`src/rtl/huffman_packer_if.sv`:
```
// Bus bundle for the Huffman packer: the code channel from the coder and the
// byte channel to the downstream consumer.
interface huffman_packer_if #(
  parameter int MAX_CODE_LEN = 10,
  parameter int LEN_W        = 4
);
  // Code channel (coder -> packer, acknowledge back to the coder's load input)
  logic [MAX_CODE_LEN-1:0] code_in;
  logic [LEN_W-1:0]        code_len;
  logic                    code_valid;
  logic                    code_load;

  // Byte channel (packer -> downstream)
  logic [7:0]              byte_out;
  logic                    byte_valid;
  logic                    byte_ready;
  logic                    byte_last;
  logic [2:0]              pad_bits;

  // Producer / consumer side: drives codes and byte_ready
  modport master (
    output code_in, code_len, code_valid, byte_ready,
    input  code_load, byte_out, byte_valid, byte_last, pad_bits
  );

  // Packer side
  modport slave (
    input  code_in, code_len, code_valid, byte_ready,
    output code_load, byte_out, byte_valid, byte_last, pad_bits
  );
endinterface

```
`src/rtl/huffman_packer.sv`:
```
// Huffman bitstream packer: appends variable-length codes MSB-first into an
// accumulator and emits the stream as bytes; a flush zero-pads the final
// partial byte and marks it with byte_last.
module huffman_packer #(
  parameter int MAX_CODE_LEN = 10,
  parameter int LEN_W        = 4
) (
  input  logic             clk,
  input  logic             rst_n,
  huffman_packer_if.slave  bus,
  input  logic             flush,
  output logic             flush_done,
  output logic             busy
);

  // Accumulator must hold up to 7 leftover bits plus one widest code.
  localparam int ACC_W = MAX_CODE_LEN + 7;
  localparam int CNT_W = $clog2(ACC_W + 1);

  localparam logic [1:0] S_IDLE   = 2'd0;
  localparam logic [1:0] S_ACCEPT = 2'd1;
  localparam logic [1:0] S_EMIT   = 2'd2;
  localparam logic [1:0] S_FLUSH  = 2'd3;

  logic [1:0]              state_q, state_d;
  logic [ACC_W-1:0]        acc_q, acc_d;
  logic [CNT_W-1:0]        cnt_q, cnt_d;
  logic                    armed_q, armed_d;
  logic                    flush_pending_q, flush_pending_d;
  logic                    flush_done_q, flush_done_d;

  logic [LEN_W-1:0]        len_clamped;
  logic [MAX_CODE_LEN-1:0] code_masked;
  logic [CNT_W-1:0]        cnt_minus8;
  logic [CNT_W-1:0]        pad_count;
  logic                    pending_clear;
  logic [7:0]              emit_byte;
  logic [7:0]              flush_byte;

  // Clamp over-long lengths and strip any bits above the code length, so
  // garbage in the unused upper bits of code_in never reaches the stream.
  always_comb begin
    if (bus.code_len > LEN_W'(MAX_CODE_LEN)) begin
      len_clamped = LEN_W'(MAX_CODE_LEN);
    end else begin
      len_clamped = bus.code_len;
    end
    code_masked = bus.code_in & ~({MAX_CODE_LEN{1'b1}} << len_clamped);
  end

  // Byte extraction: the oldest pending bit sits at acc[cnt-1].
  always_comb begin
    cnt_minus8 = cnt_q - CNT_W'(8);
    pad_count  = CNT_W'(8) - cnt_q;
    emit_byte  = 8'(acc_q >> cnt_minus8);
    flush_byte = 8'(acc_q << pad_count);
  end

  // Next-state logic for the packer FSM, accumulator and handshake flags.
  always_comb begin
    // NOTE: every variable gets a default before the case so no path can
    // leave it unassigned, which would otherwise infer a latch.
    state_d       = state_q;
    acc_d         = acc_q;
    cnt_d         = cnt_q;
    armed_d       = armed_q | ~bus.code_valid;
    pending_clear = 1'b0;
    flush_done_d  = 1'b0;

    case (state_q)
      S_IDLE: begin
        if (cnt_q >= CNT_W'(8)) begin
          state_d = S_EMIT;
        end else if (flush_pending_q && (cnt_q != '0)) begin
          state_d = S_FLUSH;
        end else if (flush_pending_q) begin
          // Nothing buffered: the flush completes without a byte.
          pending_clear = 1'b1;
          flush_done_d  = 1'b1;
        end else if (bus.code_valid && armed_q) begin
          state_d = S_ACCEPT;
        end
      end

      S_ACCEPT: begin
        acc_d   = (acc_q << len_clamped) | ACC_W'(code_masked);
        cnt_d   = cnt_q + CNT_W'(len_clamped);
        armed_d = 1'b0;
        state_d = S_IDLE;
      end

      S_EMIT: begin
        if (bus.byte_ready) begin
          cnt_d   = cnt_minus8;
          state_d = (cnt_minus8 >= CNT_W'(8)) ? S_EMIT : S_IDLE;
        end
      end

      S_FLUSH: begin
        if (bus.byte_ready) begin
          acc_d         = '0;
          cnt_d         = '0;
          pending_clear = 1'b1;
          flush_done_d  = 1'b1;
          state_d       = S_IDLE;
        end
      end

      default: state_d = S_IDLE;
    endcase

    // A flush request arriving on the completing cycle stays pending.
    flush_pending_d = (flush_pending_q & ~pending_clear) | flush;
  end

  // State registers; reset returns to an empty, armed packer.
  always_ff @(posedge clk or negedge rst_n) begin
    if (!rst_n) begin
      state_q         <= S_IDLE;
      acc_q           <= '0;
      cnt_q           <= '0;
      armed_q         <= 1'b1;
      flush_pending_q <= 1'b0;
      flush_done_q    <= 1'b0;
    end else begin
      // NOTE: non-blocking assignments so every register samples the values
      // from before this edge, independent of statement order.
      state_q         <= state_d;
      acc_q           <= acc_d;
      cnt_q           <= cnt_d;
      armed_q         <= armed_d;
      flush_pending_q <= flush_pending_d;
      flush_done_q    <= flush_done_d;
    end
  end

  // Outputs decode directly from registered state, so reset clears them at once.
  always_comb begin
    bus.code_load  = (state_q == S_ACCEPT);
    bus.byte_valid = (state_q == S_EMIT) || (state_q == S_FLUSH);
    bus.byte_last  = (state_q == S_FLUSH);
    bus.pad_bits   = (state_q == S_FLUSH) ? pad_count[2:0] : 3'd0;
    case (state_q)
      S_EMIT:  bus.byte_out = emit_byte;
      S_FLUSH: bus.byte_out = flush_byte;
      default: bus.byte_out = 8'h00;
    endcase
    flush_done = flush_done_q;
    busy       = (state_q != S_IDLE) || (cnt_q != '0) || flush_pending_q;
  end

endmodule

```
`src/flat_wrapper.sv`:
```
// flat-port wrapper written by rule: the top's interface ports become plain ports
module huffman_packer_flat 
#(
  parameter int MAX_CODE_LEN = 10,
  parameter int LEN_W        = 4
)
  (clk, rst_n, flush, flush_done, busy, bus_code_in, bus_code_len, bus_code_valid, bus_byte_ready, bus_code_load, bus_byte_out, bus_byte_valid, bus_byte_last, bus_pad_bits);
  huffman_packer_if #(.MAX_CODE_LEN(MAX_CODE_LEN), .LEN_W(LEN_W)) bus_i ();
  input  logic clk;
  input  logic rst_n;
  input  logic flush;
  output logic flush_done;
  output logic busy;
  input wire logic [$bits(bus_i.code_in)-1:0] bus_code_in;
  input wire logic [$bits(bus_i.code_len)-1:0] bus_code_len;
  input wire logic [$bits(bus_i.code_valid)-1:0] bus_code_valid;
  input wire logic [$bits(bus_i.byte_ready)-1:0] bus_byte_ready;
  output wire logic [$bits(bus_i.code_load)-1:0] bus_code_load;
  output wire logic [$bits(bus_i.byte_out)-1:0] bus_byte_out;
  output wire logic [$bits(bus_i.byte_valid)-1:0] bus_byte_valid;
  output wire logic [$bits(bus_i.byte_last)-1:0] bus_byte_last;
  output wire logic [$bits(bus_i.pad_bits)-1:0] bus_pad_bits;
  assign bus_i.code_in = bus_code_in;
  assign bus_i.code_len = bus_code_len;
  assign bus_i.code_valid = bus_code_valid;
  assign bus_i.byte_ready = bus_byte_ready;
  assign bus_code_load = bus_i.code_load;
  assign bus_byte_out = bus_i.byte_out;
  assign bus_byte_valid = bus_i.byte_valid;
  assign bus_byte_last = bus_i.byte_last;
  assign bus_pad_bits = bus_i.pad_bits;
  huffman_packer #(.MAX_CODE_LEN(MAX_CODE_LEN), .LEN_W(LEN_W)) u_core (.clk(clk), .rst_n(rst_n), .bus(bus_i), .flush(flush), .flush_done(flush_done), .busy(busy));
endmodule
```
`config.mk`:
```
export PLATFORM = ihp-sg13g2
export DESIGN_NAME = huffman_packer_flat
export DESIGN_NICKNAME = d
export VERILOG_FILES = /design/src/rtl/huffman_packer_if.sv /design/src/rtl/huffman_packer.sv /design/src/flat_wrapper.sv
export SDC_FILE = /design/constraint.sdc
export NUM_CORES = 1
export LEC_CHECK = 0
export BUFFER_PORTS_ARGS = -buffer_cell sg13g2_buf_2
export CAP_MARGIN = 15
export CELL_PAD_IN_SITES_DETAIL_PLACEMENT = 0
export CELL_PAD_IN_SITES_GLOBAL_PLACEMENT = 1
export CORE_UTILIZATION = 49
export DETAILED_ROUTE_END_ITERATION = 6
export PLACE_DENSITY_LB_ADDON = 0.1
export SKIP_CTS_REPAIR_TIMING = 1
export SYNTH_ARGS = -nofsm -noshare
export SYNTH_HDL_FRONTEND = slang
export SYNTH_SLANG_ARGS = --single-unit
```
`constraint.sdc`:
```
create_clock -name clk -period 1.4 [get_ports clk]
set_input_delay 0.28 -clock clk [delete_from_list [all_inputs] [get_ports clk]]
set_output_delay 0.28 -clock clk [all_outputs]
set_load 0.02 [all_outputs]
```
==> flow_metrics.tcl, run 1 <==
set metrics [dict create \
    cp_max_fo 7 \
    status "complete, but fails checks" \
    power.leakage_uw 0.3596 \
    path_class "flip-flop to output port" \
    fin_setup_tns_ns -1.318 \
    power_density_nw_per_um2 820.1 \
    final_max_slew_viol_count 0 \
    critPathCaptureType "output port" \
    wl_per_cell_um 30.36 \
    routed_wl_mm 15.85 \
    clk_path_buf_depth 2 \
    wirelength_metal2_mm 8.394 \
    cp.required_ns 1.12 \
    wl_metal3_mm 6.225 \
    critical-path-top-delay-family "simple AND/OR/NAND/NOR gates" \
    grt_pass1_vias 3612 \
    post-route-period-util 1.136 \
    drtIter0Drc 396 \
    grtUsageTotal 0.1004 \
    dp_hpwl_mm 12.92 \
    dr_wl_metal4_mm 1.229 \
    rsz0062_at_grt "true" \
    synth_ff_type "dfrbpq_1" \
    vdd_drop_max_v 0.009760 \
    fin_skew_ns 0.01031 \
    synth_nets 445 \
    cts-root-buf "buf_4" \
    total_power_uw 5724 \
    fp-row-count 29 \
    ys_seq_area_frac 0.2171 \
    place_inst 511 \
    multiInputGateArea_um2 4130 \
    vias 3703 \
    netlist_area_um2 6093 \
    slew_headroom 0.8935 \
    die_x_um 146.5 \
    port_buffers 34 \
    drv_fanout 0 \
    violations "setup timing" \
    taps 0 \
    min_period_ns 1.591 \
    cpPeakStageDelay_ns 0.24 \
    tritoncts "built" \
    setup_slack_ns -0.1905 \
    worstSetupStartpointType "flip-flop" \
    synth-warning-count 1 \
    overflow 0 \
    fillers 683 \
    cp_slowest_cell "dfrbpq_2" \
    yosysTopAreaCell "dfrbpq_1" \
    drc 0 \
    antenna_left 0 \
    dr.pass1.iters 4 \
    ys_types 35 \
    synth_common_cells "38 x nand2_1, 33 x o21ai_1, 32 x nand3_1, 27 x dfrbpq_1" \
    clk_latency_ns 0.20 \
    viasPerCell 7.094 \
    die_y_um 146.5 \
    areaGrowthSynthToFinish_pct 14.56 \
    htreeDepth 2 \
    hold_class "input port to flip-flop" \
    synth.top_cell.area_share 0.2171 \
    cts_sinks 27 \
    seq_area_um2 1326 \
    final-setup-viol-count 8 \
    io_pins 35 \
    pre_cts_ws_ns -0.01023 \
    synth_area_leaders "dfrbpq_1 22%, mux4_1 16%, mux2_1 7.1%" \
    worst-path-buf-inv 3 \
    dieArea_um2 21470 \
    clkTransAtPathRegs_ns 0.06 \
    grt_pass1_wl_mm 24.57 \
    max_slew.worst_pin.slew_ns 0.2671 \
    synth.most_common_cell "nand2_1" \
    drive_gt1_frac 0.1724 \
    nNetsFinal 542 \
    crit_path_cell_trace "buf_8 -> o21ai_1 -> buf_1 -> mux2_1 -> nor3_2 -> nand3_1 -> nand3_1 -> buf_2" \
    place.gp.congestion 0.4799 \
    antenna_found_initial 0 \
    path_common_cell "nand3_1" \
    hold_viol 0 \
    start_util 0.5013 \
    synthCells 426 \
    cap_violations 0 \
    cp_data_arrival_time_ns 1.31 \
    syn_area_per_cell_um2 14.30 \
    cts_buffers 5 \
    yosys_register_bits 27 \
    clock.fmax_ghz 0.6287 \
    final_cells 522 \
    grt_max_degree 9 \
    n_antenna_cell 0 \
    core_area_um2 12150 \
]
[sequential cells by signal, indices dropped and copies added (netlist names)]
register	cells
u_core.acc_q	17
u_core.armed_q	1
u_core.cnt_q	5
u_core.flush_done	1
u_core.flush_pending_q	1
u_core.state_q	2
[per-layer routing]
metal / vias up / GRT usage / share of wire
Metal1: 1805 / - / -
Metal2: 1730 / 0.2774 / 0.53
Metal3: 168 / 0.1342 / 0.39
Metal4: 0 / 0.009253 / 0.078
Metal5: - / 0 / 0
[final timing paths]
kind	to	cells past startpoint	from	slack, ns
min in group asynchronous	u_core.acc_q[8]$_DFFE_PN0P_	1	rst_n	0.30
hold reg to reg	u_core.armed_q$_DFF_PN1_	1	u_core.armed_q$_DFF_PN1_	0.32
setup reg to reg	u_core.cnt_q[3]$_DFFE_PN0P_	8	u_core.cnt_q[0]$_DFFE_PN0P_	0.08
setup / recovery	bus_byte_out[0]	8	u_core.cnt_q[1]$_DFFE_PN0P_	-0.19
max in group asynchronous	u_core.acc_q[4]$_DFFE_PN0P_	2	rst_n	0.76
hold / removal	u_core.flush_pending_q$_DFF_PN0_	3	flush	0.25
[metrics by stage]
step                        util  instance area (um^2)  hold WS (ns)
final                     0.5743                  6980        0.2455
after global routing      0.5743                  6980        0.2368
after CTS                 0.5668                  6889        0.2320
after detailed placement  0.5604                  6811        0.3115
after global placement    0.5604                  6811        0.3092
after floorplan                -                  6093        0.2999
[placed cells by master, fill, tap and decap left out, types with 6 or more instances in the layout]
master and count:
buf_1 75, mux4_1 26, mux2_1 24, buf_8 7
nand3_1 32, nand2b_1 10, nor2_1 26, a21o_1 11
nor2b_1 6, and2_1 13, nor3_1 16, buf_4 8
a221oi_1 13, nand2_1 38, a21oi_1 20, o21ai_1 33
buf_2 53, a22oi_1 26, dfrbpq_1 25, inv_1 18
[cells by family after synthesis]
family          after synthesis  synth area share
mux                          50            0.2341
simple gates                170            0.2463
buf+inv                      71            0.1114
xor+xnor                      4          0.009531
compound gates              104            0.1815
flops                        27            0.2171
[area by class of cell]
class                           instances  area share
Clock buffer                            5     0.01040
Inverter                               21     0.01742
Clock inverter                          1   0.0007798
Multi-Input combinational cell        328      0.5916
Timing Repair Buffer                  140      0.1898
Sequential cell                        27      0.1900
[worst min-delay path: cells and delay by family]
| family | cells | cell delay (ns) |
|---|---|---|
| compound gates | 1 | 0.04 |
| buf+inv | 2 | 0.09 |
[report_power, final]
| group | total (uW) | internal, uW | switching, uW |
|---|---|---|---|
| registers | 1770 | 1470 | 298 |
| logic | 3640 | 1870 | 1770 |
| clock network | 313 | 135 | 178 |
| total | 5720 | 3480 | 2240 |
No activity file was read; power rests on OpenSTA's default activity.
==> inputs of run 2 (changes only) <==
Settings changed: CORE_UTILIZATION 49 to 45.
==> flow_metrics.tcl, run 2 (synthesized netlist as in run 1, its figures left out) <==
set metrics [dict create \
    p_switching_uw 2338 \
    hold_viol 0 \
    cts-root-buf "buf_4" \
    dieArea_um2 22910 \
    largest_reg_flops 17 \
    port_buffers 34 \
    drtIter0Drc 357 \
    max_slew.worst_pin.slew_ns 0.3453 \
    vias 3730 \
    die_y_um 151.4 \
    total_power_uw 5941 \
    routed_wl_mm 16.42 \
    status "complete, but fails checks" \
    fin_skew_ns 0.006550 \
    intPower_uw 3603 \
    fin_util 0.5402 \
    drv_fanout 0 \
    tritoncts "built" \
    worstSetupStartpointType "flip-flop" \
    drc 0 \
    place.gp.congestion 0.4901 \
    nNetsFinal 552 \
    path_class "flip-flop to output port" \
    p_clk_frac 0.053 \
    hold_class "input port to flip-flop" \
    top_regs "u_core.acc_q x17, u_core.cnt_q x5, u_core.state_q x2" \
    final_cell_mix "83 x buf_1, 51 x buf_2, 38 x nand2_1" \
    rsz0062_at_grt "true" \
    grtUsageTotal 0.09356 \
    n_antenna_cell 0 \
    seq_power_share 0.298 \
    overflow 0 \
    power_density_nw_per_um2 838.3 \
    vdd_drop_max_v 0.008992 \
    p_sw_frac 0.3935 \
    dr.pass1.iters 4 \
    antenna_left 0 \
    setup_slack_ns -0.1698 \
    io_pins 35 \
    cp_data_arrival_time_ns 1.29 \
    post-route-period-util 1.121 \
    htreeDepth 2 \
    drive_gt1_frac 0.1842 \
    areaGrowthSynthToFinish_pct 16.32 \
    clk_path_buf_depth 2 \
    grt_pass1_wl_mm 24.63 \
    fillers 797 \
    violations "setup timing" \
    final_common_cell "buf_1" \
    core_area_um2 13120 \
    clk_latency_ns 0.20 \
    p_comb_frac 0.650 \
    fin_setup_tns_ns -1.156 \
    fp-row-count 30 \
    final_max_slew_viol_count 0 \
    wl_per_cell_um 30.87 \
    cp.required_ns 1.12 \
    min_period_ns 1.570 \
    cts_buffers 5 \
    taps 0 \
    grt_max_degree 9 \
    viasPerCell 7.011 \
    grt_pass1_vias 3622 \
    start_util 0.4645 \
    clkTransAtPathRegs_ns 0.06 \
    cp_max_fo 7 \
    critPathCaptureType "output port" \
    regMostFlops "u_core.acc_q" \
    cts_sinks 27 \
    final-setup-viol-count 8 \
    cap_violations 0 \
    power.leakage_uw 0.4072 \
    slew_headroom 0.8623 \
    antenna_found_initial 0 \
    dp_hpwl_mm 13.20 \
    clock.fmax_ghz 0.6370 \
    die_x_um 151.4 \
]
[run 2: metal layers]
layer	GRT usage	wire, um	up-vias
Metal5	0	0	-
Metal4	0.006901	1058	0
Metal3	0.1355	6642	136
Metal2	0.2465	8721	1778
Metal1	-	-	1816
[run 2: per-stage QoR]
stage / worst slack [ns] / hold slack [ns] / instance area (um^2) / cells
4_1_cts: -0.2472 / 0.2246 / 6786 / 516
2_1_floorplan: 0.07861 / 0.2999 / 6093 / 426
3_3_place_gp: 0.02619 / 0.3096 / 6708 / 510
6_report: -0.1698 / 0.2353 / 7087 / 532
5_1_grt: -0.2546 / 0.2249 / 7087 / 532
3_5_place_dp: -0.001129 / 0.3152 / 6708 / 510
[run 2: power by group through the flow]
stage	Combinational, uW	Sequential [uW]	Clock [uW]
after global routing	4130	1810	341
final	3860	1770	313
after floorplan	2740	1570	0
after detailed placement	3530	1770	0
after global placement	3510	1760	0
after CTS	3540	1760	316
[run 2: final timing paths]
kind,from,endpoint,slack (ns),depth (start not counted)
setup / recovery,u_core.cnt_q[0]$_DFFE_PN0P_,bus_byte_out[1],-0.17,6
hold / removal,flush,u_core.flush_pending_q$_DFF_PN0_,0.24,3
setup reg to reg,u_core.cnt_q[0]$_DFFE_PN0P_,u_core.cnt_q[3]$_DFFE_PN0P_,0.11,8
hold reg to reg,u_core.armed_q$_DFF_PN1_,u_core.armed_q$_DFF_PN1_,0.33,1
max in group asynchronous,rst_n,u_core.cnt_q[4]$_DFFE_PN0P_,0.74,2
min in group asynchronous,rst_n,u_core.acc_q[14]$_DFFE_PN0P_,0.33,1
[run 2: layout make-up]
cell class,count,area [um^2],area share
clock buffers,5,72.58,0.01024
clock inverters,1,5.443,0.0007680
inverters,21,125.2,0.01767
multi-input cells,328,4157,0.5865
flip-flops and latches,27,1326,0.1871
repair buffers,150,1401,0.1976
[run 2: worst max-delay path: stages (launching register included)]
cell and delay (ns):
dfrbpq_2 0.24, buf_4 0.13, buf_2 0.10, mux2_1 0.18, mux4_1 0.21, a21o_1 0.13
buf_2 0.10
==> inputs of run 3 (changes only) <==
Settings changed: BUFFER_PORTS_ARGS -buffer_cell sg13g2_buf_2 to -buffer_cell sg13g2_buf_4, CAP_MARGIN 15 to 10.
==> flow_metrics.tcl, run 3 (synthesized netlist as in run 1, its figures left out) <==
set metrics [dict create \
    status "complete, but fails checks" \
    violations "setup timing" \
    cts-root-buf "buf_4" \
    final_common_cell "buf_1" \
    multiInputGateArea_um2 4148 \
    clkTransAtPathRegs_ns 0.05 \
    worst-path-buf-inv 3 \
    io_pins 35 \
    fp-row-count 30 \
    nNetsFinal 551 \
    final_cell_mix "96 x buf_1, 39 x buf_4, 35 x nand2_1" \
    taps 0 \
    start_util 0.4645 \
    routed_wl_mm 16.51 \
    areaGrowthSynthToFinish_pct 17.63 \
    fin_skew_ns 0.01231 \
    drtIter0Drc 304 \
    drc 0 \
    place.gp.congestion 0.5033 \
    cpPeakStageDelay_ns 0.23 \
    wirelength_metal2_mm 8.448 \
    cp_data_arrival_time_ns 1.32 \
    path_class "flip-flop to output port" \
    wl_metal3_mm 6.750 \
    slew_headroom 0.8873 \
    dr.pass1.iters 5 \
    seq_area_um2 1326 \
    core_area_um2 13120 \
    post-route-period-util 1.143 \
    vias 3858 \
    fillers 802 \
    largest_reg_flops 17 \
    grtUsageTotal 0.09591 \
    wl_per_cell_um 31.09 \
    n_antenna_cell 0 \
    drv_fanout 0 \
    hold_class "input port to flip-flop" \
    fin_util 0.5463 \
    tritoncts "built" \
    power.leakage_uw 0.4026 \
    grt_pass1_vias 3658 \
    fin_setup_tns_ns -1.380 \
    critPathCaptureType "output port" \
    cts_buffers 5 \
    worstSetupStartpointType "flip-flop" \
    pre_cts_ws_ns 0.004264 \
    final-setup-viol-count 9 \
    die_y_um 151.4 \
    grt_max_degree 9 \
    cap_violations 0 \
    max_slew.worst_pin.slew_ns 0.2827 \
    vdd_drop_max_v 0.01078 \
    die_x_um 151.4 \
    final_cells 531 \
    rsz0062_at_grt "true" \
    setup_slack_ns -0.2002 \
    cp.required_ns 1.12 \
    cts_sinks 27 \
    clock.fmax_ghz 0.6249 \
    viasPerCell 7.266 \
    regMostFlops "u_core.acc_q" \
    top_regs "u_core.acc_q x17, u_core.cnt_q x5, u_core.state_q x2" \
    antenna_found_initial 0 \
    place_inst 520 \
    clk_latency_ns 0.21 \
    final_max_slew_viol_count 0 \
    cp_slowest_cell "dfrbpq_2" \
    clk_path_buf_depth 2 \
    path_common_cell "nand3_1" \
    drive_gt1_frac 0.1582 \
    critical-path-top-delay-family "simple AND/OR/NAND/NOR gates" \
    dr_wl_metal4_mm 1.310 \
    dieArea_um2 22910 \
    port_buffers 34 \
    hold_viol 0 \
    htreeDepth 2 \
    antenna_left 0 \
    cp_max_fo 5 \
    overflow 0 \
    dp_hpwl_mm 13.27 \
    min_period_ns 1.600 \
    crit_path_cell_trace "buf_8 -> o21ai_1 -> buf_1 -> mux2_1 -> nor3_2 -> nand3_1 -> nand3_1 -> buf_4" \
    grt_pass1_wl_mm 25.57 \
    total_power_uw 5919 \
    power_density_nw_per_um2 825.9 \
]
==> run 3: changes by cell type in the layout (fill, tap and decap cells not counted), sizes merged <==
cell	change
buf	-1
==> run 3: worst reg2reg max path, stage delays in order (launching register included) <==
cell and delay, ns:
dfrbpq_2 0.23, buf_2 0.14, buf_1 0.12, buf_1 0.10, a21o_1 0.13, nand4_1 0.13, and4_1 0.15, o21ai_1 0.09
nor2b_1 0.11
==> run 3: area by class of cell <==
class,count,share of cell area
multi-input cells,328,0.5787
repair buffers,149,0.2084
flip-flops and latches,27,0.1851
inverters,21,0.01696
clock buffers,5,0.01013
clock inverters,1,0.0007595
==> run 3: worst paths after layout <==
kind                                                  start                                to  slack, ns  cells past startpoint
worst max-delay path            u_core.cnt_q[1]$_DFFE_PN0P_                   bus_byte_out[0]      -0.20                      8
worst min-delay path                                  flush  u_core.flush_pending_q$_DFF_PN0_       0.24                      3
worst max register to register  u_core.cnt_q[0]$_DFFE_PN0P_       u_core.cnt_q[2]$_DFFE_PN0P_       0.11                      8
worst min register to register     u_core.armed_q$_DFF_PN1_          u_core.armed_q$_DFF_PN1_       0.34                      1
max in group asynchronous                             rst_n       u_core.acc_q[1]$_DFFE_PN0P_       0.79                      2
min in group asynchronous                             rst_n       u_core.acc_q[6]$_DFFE_PN0P_       0.28                      1
==> run 3: per-stage QoR <==
step           area [um^2]  hold slack [ns]
2_1_floorplan         6093           0.2999
3_3_place_gp          6933           0.3098
3_5_place_dp          6933           0.3178
4_1_cts               7011           0.2289
5_1_grt               7167           0.2338
6_report              7167           0.2358
==> run 3: power breakdown <==
part / internal, uW / switching [uW] / total [uW]
logic: 1990 / 1800 / 3780
registers: 1470 / 339 / 1810
clock network: 135 / 189 / 325
==> run 3: metal layers <==
| metal | part of all wire | global-route usage |
|---|---|---|
| Metal2 | 0.51 | 0.2601 |
| Metal3 | 0.41 | 0.1328 |
| Metal4 | 0.079 | 0.007689 |
| Metal5 | 0 | 0 |
